<file path="src/rtl/rd_pkg.sv">
// Shared definitions for the RAM burst reader: FSM state encoding and the
// depth of the small output FIFO that decouples RAM latency from the consumer.
package rd_pkg;

  typedef logic [1:0] state_t;

  localparam state_t ST_IDLE  = 2'd0;
  localparam state_t ST_ISSUE = 2'd1;
  localparam state_t ST_DRAIN = 2'd2;

  localparam logic [1:0] FIFO_DEPTH = 2'd2;

endpackage

</file>
<file path="src/rtl/fifo2.sv">
// Two-entry output FIFO. The head entry is presented combinationally, so it
// stays stable while the consumer stalls; push and pop may coincide when full.
module fifo2
  import rd_pkg::*;
#(
  parameter int WIDTH = 33
) (
  input  logic             clk,
  input  logic             rst,
  input  logic             push_i,
  input  logic [WIDTH-1:0] push_data_i,
  input  logic             pop_i,
  output logic [WIDTH-1:0] head_o,
  output logic             valid_o,
  output logic [1:0]       count_o
);

  logic [WIDTH-1:0] mem_q [FIFO_DEPTH];
  logic             wr_ptr_q;
  logic             rd_ptr_q;
  logic [1:0]       count_q;
  logic [1:0]       count_d;
  logic             do_push;
  logic             do_pop;

  // A pop frees the slot in the same cycle, which lets a full FIFO accept a push.
  assign do_pop  = pop_i && (count_q != 2'd0);
  assign do_push = push_i && ((count_q != FIFO_DEPTH) || do_pop);

  assign head_o  = mem_q[rd_ptr_q];
  assign valid_o = (count_q != 2'd0);
  assign count_o = count_q;

  always_comb begin
    count_d = count_q;
    case ({do_push, do_pop})
      2'b10:   count_d = count_q + 2'd1;
      2'b01:   count_d = count_q - 2'd1;
      default: count_d = count_q;
    endcase
  end

  always_ff @(posedge clk or posedge rst) begin
    if (rst) begin
      mem_q[0] <= '0;
      mem_q[1] <= '0;
      wr_ptr_q <= 1'b0;
      rd_ptr_q <= 1'b0;
      count_q  <= 2'd0;
    end else begin
      if (do_push) begin
        mem_q[wr_ptr_q] <= push_data_i;
        wr_ptr_q        <= ~wr_ptr_q;
      end
      if (do_pop) begin
        rd_ptr_q <= ~rd_ptr_q;
      end
      count_q <= count_d;
    end
  end

endmodule

</file>
<file path="src/rtl/ram_burst_reader.sv">
// Streams a burst of consecutive RAM words to a valid/ready consumer, issuing
// reads only while the output FIFO plus reads in flight leave room for the data.
module ram_burst_reader
  import rd_pkg::*;
#(
  parameter int DATA_WIDTH = 32,
  parameter int ADDR_WIDTH = 10,
  parameter int LEN_WIDTH  = ADDR_WIDTH + 1
) (
  input  logic                  clk,
  input  logic                  rst,
  input  logic                  cmd_valid,
  output logic                  cmd_ready,
  input  logic [ADDR_WIDTH-1:0] cmd_addr,
  input  logic [LEN_WIDTH-1:0]  cmd_len,
  output logic                  ram_en,
  output logic [ADDR_WIDTH-1:0] ram_addr,
  input  logic [DATA_WIDTH-1:0] ram_dout,
  output logic                  out_valid,
  input  logic                  out_ready,
  output logic [DATA_WIDTH-1:0] out_data,
  output logic                  out_last,
  output logic                  busy
);

  state_t                state_q;
  state_t                state_d;
  logic [ADDR_WIDTH-1:0] addr_q;
  logic [ADDR_WIDTH-1:0] addr_d;
  logic [LEN_WIDTH-1:0]  remaining_q;
  logic [LEN_WIDTH-1:0]  remaining_d;
  logic                  inflight_q;
  logic                  inflight_last_q;
  logic [1:0]            fifo_count;
  logic [2:0]            slots;
  logic                  pop;
  logic                  cmd_fire;
  logic                  issue_last;
  logic [DATA_WIDTH:0]   fifo_head;

  assign cmd_ready = (state_q == ST_IDLE);
  assign cmd_fire  = cmd_valid && cmd_ready;
  assign busy      = (state_q != ST_IDLE);
  assign pop       = out_valid && out_ready;

  // A word leaving this cycle frees its slot, which keeps full throughput
  // while never letting buffered plus in-flight words exceed the FIFO depth.
  assign slots      = {1'b0, fifo_count} + {2'b00, inflight_q} - {2'b00, pop};
  assign ram_en     = (state_q == ST_ISSUE) && (slots < 3'd2);
  assign ram_addr   = addr_q;
  assign issue_last = ram_en && (remaining_q == LEN_WIDTH'(1));

  always_comb begin
    state_d     = state_q;
    addr_d      = addr_q;
    remaining_d = remaining_q;
    case (state_q)
      ST_IDLE: begin
        if (cmd_fire && (cmd_len != '0)) begin
          state_d     = ST_ISSUE;
          addr_d      = cmd_addr;
          remaining_d = cmd_len;
        end
      end
      ST_ISSUE: begin
        if (ram_en) begin
          addr_d      = addr_q + ADDR_WIDTH'(1);
          remaining_d = remaining_q - LEN_WIDTH'(1);
          if (issue_last) begin
            state_d = ST_DRAIN;
          end
        end
      end
      ST_DRAIN: begin
        if ((fifo_count == 2'd0) && !inflight_q) begin
          state_d = ST_IDLE;
        end
      end
      default: state_d = ST_IDLE;
    endcase
  end

  // Clearing inflight_q on reset discards RAM data from an aborted burst.
  always_ff @(posedge clk or posedge rst) begin
    if (rst) begin
      state_q         <= ST_IDLE;
      addr_q          <= '0;
      remaining_q     <= '0;
      inflight_q      <= 1'b0;
      inflight_last_q <= 1'b0;
    end else begin
      state_q         <= state_d;
      addr_q          <= addr_d;
      remaining_q     <= remaining_d;
      inflight_q      <= ram_en;
      inflight_last_q <= issue_last;
    end
  end

  fifo2 #(
    .WIDTH(DATA_WIDTH + 1)
  ) u_fifo (
    .clk        (clk),
    .rst        (rst),
    .push_i     (inflight_q),
    .push_data_i({inflight_last_q, ram_dout}),
    .pop_i      (pop),
    .head_o     (fifo_head),
    .valid_o    (out_valid),
    .count_o    (fifo_count)
  );

  assign out_data = fifo_head[DATA_WIDTH-1:0];
  assign out_last = fifo_head[DATA_WIDTH];

endmodule

</file>
<file path="config.mk">
export PLATFORM = ihp-sg13g2
export DESIGN_NAME = ram_burst_reader
export DESIGN_NICKNAME = d
export VERILOG_FILES = /design/src/rtl/rd_pkg.sv /design/src/rtl/fifo2.sv /design/src/rtl/ram_burst_reader.sv
export SDC_FILE = /design/constraint.sdc
export NUM_CORES = 1
export LEC_CHECK = 0
export ABC_AREA = 1
export BUFFER_PORTS_ARGS = -buffer_cell sg13g2_buf_2
export CAP_MARGIN = 25
export CORE_MARGIN = 20
export CORE_UTILIZATION = 51
export CTS_BUF_LIST = sg13g2_buf_16
export DETAILED_ROUTE_END_ITERATION = 12
export PLACE_DENSITY_LB_ADDON = 0.25
export SYNTH_ARGS = -nofsm -noshare
export SYNTH_HDL_FRONTEND = slang
export SYNTH_HIERARCHICAL = 1
export SYNTH_SLANG_ARGS = --single-unit
</file>
<file path="constraint.sdc">
create_clock -name clk -period 1.6 [get_ports clk]
set_input_delay 0.24 -clock clk [delete_from_list [all_inputs] [get_ports clk]]
set_output_delay 0.24 -clock clk [all_outputs]
set_load 0.01 [all_outputs]
</file>
==> metrics.yaml, run 1 <==
slowest_stage: "dfrbpq_1"
syn_nets: 620
max_freq_mhz: 677.9
drive_above_1_share: 0.2507
antenna_left: 0
dr_total_vias: 4373
die_h_um: 174.4
clk_pin_slew_ps: 20
cts.sinks: 95
p_leak_nw: 465.0
tightestPinTransition_ps: 360.4
wl_per_cell_um: 26.21
fin_setup_tns_ps: 0
n_antenna_cell: 0
clk_path_buf_depth: 2
cp-endpoint: "u_fifo/mem_q[16]"
num_tap_cells: 0
syn_area_sq_um: 9206
peakVddDrop_mv: 14.95
worstReg2RegStart: "u_fifo/count_o[1]"
postSynthAreaPerCell_sq_um: 16.35
drv_fanout: 1
outcome: "finished with violations"
cts_tree: "done"
violations: "max-fanout violations"
r2r-end: "u_fifo/mem_q[16]"
fillCellCount: 870
ys_ff_latch: 95
drv_slew: 0
cts-buffers-inserted: 17
gp_congestion: 0.5115
hold_violations: 0
synth_cell_types: 27
arrival_ps: 1570
nNetsFinal: 776
crit_required_ps: 1690
dr.pass1.iters: 4
fp.dieW_um: 174.4
area_delta_synth_final_pct: 18.84
start_util: 0.5349
multiInputGateArea_sq_um: 3741
boundaryPins: 104
worstPathCellList: "inv_1 -> nand2_1 -> nand2_2 -> inv_1 -> inv_2 -> nand3_1 -> buf_4 -> buf_1 -> buf_2 -> buf_1 -> nand4_1 -> nand2_1"
die_area_sq_um: 30400
io_buffers: 103
dpl.cell_count: 695
slowest_delay_ps: 230
period_minus_slack_ps: 1475
worst_setup_path_end_kind: "register"
worst_clock_skew_ps: 3.275
netlist_instances: 563
cap_violations: 0
crit_type: "register to register"
avgViaCountPerCell: 6.091
grt_max_degree: 17
first_global_vias: 4508
synth_ff_type: "dfrbpq_1"
crit_path_start: "u_fifo/count_o[1]"
first_iter_violations: 203
drc: 0
dpl.hpwl_um: 14840
cts-root-buf: "buf_16"
routed_wl_um: 18820
seq_area_frac_synth: 0.5055
post-route-period-util: 0.9219
start_kind: "register"
rows: 34
slew_headroom: 0.8563
final_cells: 718
yosys_warnings: 4
rsz0062_at_grt: "false"
powerDensity_nw_per_um2: 1059
setup_viol: 0
antenna_found_initial: 0
htree_levels: 4
regArea_sq_um: 4654
track_usage: 0.08272
overflow: 0
insertion_delay_ps: 210
reg2reg_depth: 12
crit_path_max_fanout: 8
core_area_sq_um: 17210
hp-class: "input port to register"
r2r_slack_ps: 120
grt_first_pass_wirelength_um: 29430
-- worst min-delay path by stage --
stage | depth (start not counted) | slack (ps) | to | start
after global placement | 2 | 270 | u_fifo/mem_q[60] | u_fifo/mem_q[60]
after floorplan | 2 | 260 | u_fifo/mem_q[33] | u_fifo/mem_q[33]
after global routing | 3 | 190 | ram_addr[2] | cmd_addr[2]
after CTS | 3 | 190 | u_fifo/mem_q[46] | ram_dout[13]
after detailed placement | 2 | 280 | u_fifo/mem_q[31] | u_fifo/mem_q[31]
final | 3 | 210 | ram_addr[2] | cmd_addr[2]
-- through the flow --
step | hold WS [ps] | total power [mW] | util | instance area (sq um) | setup WS (ps)
floorplan | 264.3 | 8.194 | - | 9208 | 421.0
global placement | 275.0 | 9.191 | 0.5873 | 10110 | 235.7
detailed placement | 278.3 | 9.330 | 0.5873 | 10110 | 105.1
CTS | 189.5 | 11.61 | 0.6324 | 10880 | 106.5
global route | 188.5 | 12.22 | 0.6357 | 10940 | 3.171
finish | 207.8 | 11.58 | 0.6357 | 10940 | 124.9
-- cells in the final DEF (no fill, tap or decap) --
cell and count:
nor2_1 21, buf_16 17, o21ai_1 25, a21oi_1 19, nand3_1 11, inv_1 36
nor4_1 1, nand2_1 141, nor3_1 3, xnor2_1 2, dfrbpq_1 95, buf_2 118
nand2b_1 6, a22oi_1 10, nor2b_1 4, nand4_1 70, buf_1 58, nor3_2 2
nor2_2 1, inv_2 6, a21o_1 1, xor2_1 1, buf_4 3, mux2_1 33
nand2_2 33, or2_1 1
-- final cells by class --
| cell class | instances | share of cell area |
|---|---|---|
| clock buffers | 17 | 0.07048 |
| flip-flops and latches | 95 | 0.4254 |
| repair buffers | 179 | 0.1403 |
| multi-input cells | 385 | 0.3420 |
| inverters | 41 | 0.02139 |
| clock inverters | 1 | 0.0004975 |
-- Yosys cell counts, types with 2 or more instances --
cell type  instances  area [sq um]
nor2b_1            4         36.29
nand2b_1           6         54.43
nor3_1             3         27.22
nand2_1          141          1023
buf_2             10         90.72
buf_8              6         141.5
buf_16             3         136.1
buf_1             17         123.4
xnor2_1            2         29.03
dfrbpq_1          95          4654
nand2_2           33         359.3
buf_4              6         87.09
inv_2              5         36.29
o21ai_1           25         226.8
mux2_1            33         598.8
a21oi_1           19         172.4
nand4_1           70         762.0
nor2_1            21         152.4
nor3_2             2         32.66
inv_1             36         196.0
nand3_1           11         99.79
a22oi_1           10         108.5
-- logic make-up (layout without fill, tap and decap cells) --
| family | after synthesis | in the layout | share of synthesized area |
|---|---|---|---|
| DFF | 95 | 95 | 0.5055 |
| muxes | 33 | 33 | 0.06504 |
| and+or+nand+nor | 294 | 294 | 0.2801 |
| AOI/OAI and AO/OA | 55 | 55 | 0.05652 |
| buffers and inverters | 83 | 238 | 0.08810 |
| xor gates and xnor gates | 3 | 3 | 0.004730 |
-- routing by layer --
| layer | wire, um | GRT usage | vias to the layer above |
|---|---|---|---|
| Metal1 | - | - | 2284 |
| Metal5 | 0 | 0 | - |
| Metal3 | 8307 | 0.1299 | 92 |
| Metal4 | 355 | 0 | 0 |
| Metal2 | 10150 | 0.2103 | 1997 |
-- state kept, by name, indices dropped and copies added, names as in the netlist --
name	flops
state_q	2
ram_addr	10
inflight_q	1
u_fifo/rd_ptr_q	1
u_fifo/wr_ptr_q	1
u_fifo/mem_q	66
inflight_last_q	1
remaining_q	11
u_fifo/count_o	2
-- critical path, delay by kind of cell, from the launching register on --
kind	cells	cell delay (ps)
buffers and inverters	7	750
AND/OR/NAND/NOR	5	380
flip-flops	1	230
-- where the power goes --
| group | internal, mW | switching, mW | total (mW) |
|---|---|---|---|
| Sequential | 4.78 | 0.451 | 5.23 |
| Combinational | 1.77 | 2.34 | 4.12 |
| Clock | 1.53 | 0.703 | 2.24 |
| Total | 8.09 | 3.50 | 11.6 |
-- what timing repair did --
action,CTS,global route
hold buffers,0,0
endpoints found under the setup margin,0,22
gates resized for setup,0,6
setup buffers,0,5
Power figures use the tool's default switching activity.
==> run 2, diff against run 1 <==
CTS_BUF_LIST = not set   (was sg13g2_buf_16)
CTS_CLUSTER_SIZE = 8   (was not set)
==> metrics.yaml, run 2 (synthesis gave the netlist of run 1 again) <==
cts.sinks: 95  # unchanged
first_iter_violations: 289  # +42%
routed_wl_um: 18620  # -1.0%
post-route-period-util: 0.9297  # +0.007764
crit_path_max_fanout: 5  # -3
fp.dieW_um: 174.4  # unchanged
hold_violations: 0  # unchanged
cts-buffers-inserted: 17  # unchanged
hp-class: "input port to register"
grt_max_degree: 17  # unchanged
first_global_vias: 4536  # +0.62%
dpl.hpwl_um: 14840  # unchanged
dr_total_vias: 4348  # -0.57%
multiInputGateArea_sq_um: 3741  # unchanged
regArea_sq_um: 4659  # +0.12%
switching_power_mw: 3.337  # -4.5%
tightestPinTransition_ps: 361.5  # +1.188 ps
crit_type: "register to output pin"
reg2reg_depth: 11  # -1
antenna_found_initial: 0  # unchanged
insertion_delay_ps: 330  # +120 ps
cap_violations: 0  # unchanged
drv_fanout: 1  # unchanged
clk_path_buf_depth: 2  # unchanged
fin_setup_tns_ps: 0  # unchanged
htree_levels: 4  # unchanged
final_cell_mix: "nand2_1, buf_2, dfrbpq_1, nand4_1, buf_1"
drive_above_1_share: 0.2468  # -0.003852
fillCellCount: 913  # +4.9%
rows: 34  # unchanged
p_leak_nw: 476.9  # +2.6%
regMostFlops: "u_fifo/mem_q"
gp_congestion: 0.5115  # unchanged
n_antenna_cell: 0  # unchanged
worst_clock_skew_ps: 7.226  # +3.950 ps
setup_ws_ps: 112.5  # -12.42 ps
drv_slew: 0  # unchanged
core_area_sq_um: 17210  # unchanged
arrival_ps: 1250  # -320 ps
antenna_left: 0  # unchanged
area_delta_synth_final_pct: 14.19
crit_required_ps: 1360  # -330 ps
worstPathCellList: "inv_1 -> nand2_1 -> nand2_2 -> nor3_1 -> xnor2_1 -> nand2_2 -> inv_1 -> buf_2"
dr.pass1.iters: 4  # unchanged
placed_area_sq_um: 10110  # unchanged
powerDensity_nw_per_um2: 1009  # -4.7%
drc: 0  # unchanged
utilization: 0.6108  # -0.02488
cts_tree: "done"
slowest_delay_ps: 210  # -20 ps
swShare: 0.3146  # +0.01285
die_h_um: 174.4  # unchanged
final_area_sq_um: 10510  # -3.9%
track_usage: 0.08259  # -0.0001285
largest_reg_flops: 66  # unchanged
violations: "max-fanout violations"
power_frac_comb: 0.382  # +0.027
avgViaCountPerCell: 6.098  # +0.13%
wl_per_cell_um: 26.12  # -0.35%
io_buffers: 103  # unchanged
post-place-ws_ps: 105.1  # unchanged
seqPwrFrac: 0.493  # +0.041
cts-root-buf: "buf_4"
overflow: 0  # unchanged
nNetsFinal: 771  # -0.64%
num_tap_cells: 0  # unchanged
start_kind: "register"
clkPwrFrac: 0.125  # -0.068
boundaryPins: 104  # unchanged
max_freq_mhz: 672.3  # -0.84%
period_minus_slack_ps: 1487  # +12.42 ps
hold_path_depth: 3  # unchanged
start_util: 0.5349  # unchanged
cell_internal_pwr_mw: 7.269  # -10%
setup_viol: 0  # unchanged
final_common_cell: "nand2_1"
outcome: "finished with violations"
r2r_slack_ps: 120  # about the same
slowest_stage: "dfrbpq_2"
die_area_sq_um: 30400  # unchanged
grt_first_pass_wirelength_um: 29410  # about the same
peakVddDrop_mv: 21.00  # +40%
worst_setup_path_end_kind: "output pin"
whs_ps: 87.95  # -119.9 ps
clk_pin_slew_ps: 40  # +20 ps
slew_headroom: 0.8558  # about the same
==> run 2: what timing repair did <==
action | CTS | global route
gates resized for setup | 0 | 4
endpoints found under the setup margin | 0 | 34
setup buffers | 0 | 0
hold buffers | 0 | 0
==> run 2: critical path: cells and delay by family, from the launching register on <==
family,cells,cell delay [ps]
XOR/XNOR,1,140
buffers and inverters,3,200
flip-flops,1,210
AND/OR/NAND/NOR,4,360
==> run 2: area by class of cell <==
cell class | count | share of cell area
sequential | 95 | 0.4432
inverter | 41 | 0.02226
clock inverter | 1 | 0.0005178
timing repair buffer | 174 | 0.1408
multi-input combinational | 385 | 0.3559
clock buffer | 17 | 0.03728
==> run 2: layer usage <==
metal / routed length (um) / global-route usage
Metal2: 9836 / 0.2116
Metal3: 8242 / 0.1280
Metal4: 542 / 0.0005898
Metal5: 0 / 0
==> run 2: final timing paths <==
check,startpoint,endpoint
worst max-delay path,u_fifo/count_o[1],ram_en
worst min-delay path,cmd_addr[2],ram_addr[2]
worst max register to register,u_fifo/count_o[1],u_fifo/mem_q[45]
worst min register to register,u_fifo/mem_q[59],u_fifo/mem_q[59]
max in group asynchronous,rst,u_fifo/mem_q[13]
min in group asynchronous,rst,u_fifo/count_o[1]
==> run 2: stage by stage <==
step,total power [mW],std cells
2_1_floorplan,8.194,563
3_3_place_gp,9.191,695
3_5_place_dp,9.330,695
4_1_cts,10.68,713
5_1_grt,11.26,713
6_report,10.61,713
==> run 2: power groups by stage <==
| stage | clock network (mW) | registers [mW] | logic, mW |
|---|---|---|---|
| after floorplan | 0 | 5.14 | 3.05 |
| after global placement | 0 | 5.22 | 3.97 |
| after detailed placement | 0 | 5.26 | 4.07 |
| after CTS | 1.36 | 5.22 | 4.11 |
| after global routing | 1.44 | 5.31 | 4.52 |
| final | 1.33 | 5.22 | 4.05 |
==> run 3, diff against run 2 <==
CORE_ASPECT_RATIO = 0.6   (was not set)
==> metrics.yaml, run 3 (synthesis gave the netlist of run 1 again) <==
outcome: "finished with violations"
final_cell_mix: "nand2_1, buf_2, dfrbpq_1, nand4_1, buf_1"
tightestPinTransition_ps: 378.6  # +17.08 ps
wl_per_cell_um: 25.77  # -1.3%
r2r-end: "u_fifo/mem_q[29]"
drv_slew: 0  # unchanged
powerDensity_nw_per_um2: 1059  # +4.9%
crit_path_max_fanout: 7  # +2
dr_total_vias: 4342  # -0.14%
reg2reg_depth: 10  # -1
setup_viol: 0  # unchanged
routed_wl_um: 18400  # -1.2%
drv_fanout: 1  # unchanged
slew_headroom: 0.8490  # -0.006812
gp_congestion: 0.5110  # about the same
violations: "max-fanout violations"
avgViaCountPerCell: 6.081  # -0.28%
p_leak_nw: 453.3  # -4.9%
first_iter_violations: 174  # -40%
rsz0062_at_grt: "false"
grt_max_degree: 17  # unchanged
antenna_found_initial: 0  # unchanged
track_usage: 0.08074  # -0.001855
io_buffers: 103  # unchanged
r2r_slack_ps: 130  # about the same
boundaryPins: 104  # unchanged
die_area_sq_um: 30750  # +1.2%
overflow: 0  # unchanged
num_tap_cells: 0  # unchanged
crit_required_ps: 1770  # +410 ps
placed_area_sq_um: 10150  # +0.38%
peakVddDrop_mv: 28.01  # +33%
cts.sinks: 95  # unchanged
arrival_ps: 1650  # +400 ps
grt_first_pass_wirelength_um: 29220  # -0.64%
dr.pass1.iters: 4  # unchanged
clk_pin_slew_ps: 30  # about the same
cts-root-buf: "buf_8"
first_global_vias: 4607  # +1.6%
insertion_delay_ps: 300  # -30 ps
rows: 26  # -24%
drc: 0  # unchanged
cts_tree: "done"
drive_above_1_share: 0.2437  # -0.003147
clk_path_buf_depth: 2  # unchanged
start_util: 0.5406  # +0.005699
hp-class: "input port to register"
worst_clock_skew_ps: 4.808  # -2.418 ps
hold_end: "ram_addr[2]"
core_area_sq_um: 17030  # -1.1%
post-route-period-util: 0.9207  # -0.009019
htree_levels: 4  # unchanged
hp-start: "cmd_addr[2]"
nNetsFinal: 772  # +0.13%
regMostFlops: "u_fifo/mem_q"
worst_setup_path_end_kind: "register"
final_area_sq_um: 10910  # +3.8%
hold_path_depth: 3  # unchanged
worstReg2RegStart: "u_fifo/count_o[0]"
n_antenna_cell: 0  # unchanged
largest_reg_flops: 66  # unchanged
cts-buffers-inserted: 17  # unchanged
crit_type: "register to register"
cap_violations: 0  # unchanged
max_freq_mhz: 678.9  # +0.98%
die_h_um: 144.1  # -17%
fin_setup_tns_ps: 0  # unchanged
antenna_left: 0  # unchanged
final_common_cell: "nand2_1"
fp.dieW_um: 213.5  # +22%
hold_violations: 0  # unchanged
start_kind: "register"
period_minus_slack_ps: 1473  # -14.43 ps
area_delta_synth_final_pct: 18.51
dpl.hpwl_um: 14750  # -0.56%
[run 3: per-stage QoR]
stage / power [mW] / std cells / setup WS [ps] / utilization / hold WS (ps)
6_report: 11.55 / 714 / 126.9 / 0.6406 / 122.3
5_1_grt: 12.20 / 714 / 6.109 / 0.6406 / 108.9
4_1_cts: 11.61 / 714 / 31.16 / 0.6401 / 103.3
3_5_place_dp: 9.378 / 696 / 139.8 / 0.5958 / 277.7
3_3_place_gp: 9.263 / 696 / 241.9 / 0.5958 / 274.9
2_1_floorplan: 8.194 / 563 / 421.0 / - / 264.3
[run 3: final cells by class]
type                    count  area [sq um]
flip-flops and latches     95          4656
fillers                   862          6120
inverters                  41         234.1
repair buffers            175          1517
clock buffers              17         749.3
multi-input cells         385          3749
clock inverters             1         5.443
[run 3: worst max-delay path by stage]
stage | start | endpoint | slack (ps) | cells after the start
2_1_floorplan | u_fifo/count_o[1] | ram_addr[4] | 420 | 11
3_3_place_gp | u_fifo/count_o[1] | u_fifo/mem_q[61] | 240 | 10
3_5_place_dp | u_fifo/count_o[1] | ram_addr[6] | 140 | 11
4_1_cts | u_fifo/count_o[1] | ram_en | 30 | 8
5_1_grt | u_fifo/count_o[1] | u_fifo/mem_q[64] | 6 | 10
6_report | u_fifo/count_o[0] | u_fifo/mem_q[29] | 130 | 10
[run 3: power breakdown]
part           switching, mW  total, mW  internal, mW
logic                   2.33       4.10          1.78
clock network          0.695       2.19          1.50
registers              0.475       5.25          4.78
[run 3: layer usage]
layer | track usage | up-vias | part of all wire | wire (um)
Metal3 | 0.1449 | 101 | 0.48 | 8872
Metal4 | 0 | 0 | 0.025 | 463
Metal1 | - | 2280 | - | -
Metal2 | 0.1811 | 1961 | 0.49 | 9065
Metal5 | 0 | - | 0 | 0
[run 3: timing repair]
| item | 4_1_cts | 5_1_grt |
|---|---|---|
| endpoints found under the setup margin | 0 | 23 |
| hold buffers | 0 | 0 |
| setup buffers | 0 | 0 |
| resized for setup | 0 | 2 |
[run 3: critical path, cell delays in order, from the launching register on]
cell and delay, ps:
dfrbpq_1 240, inv_2 70, nand2_1 60, nand2_2 70, inv_1 90, inv_2 50, nand3_1 110, nand3_1 360
buf_4 200, nand2_1 50, nand2_1 50
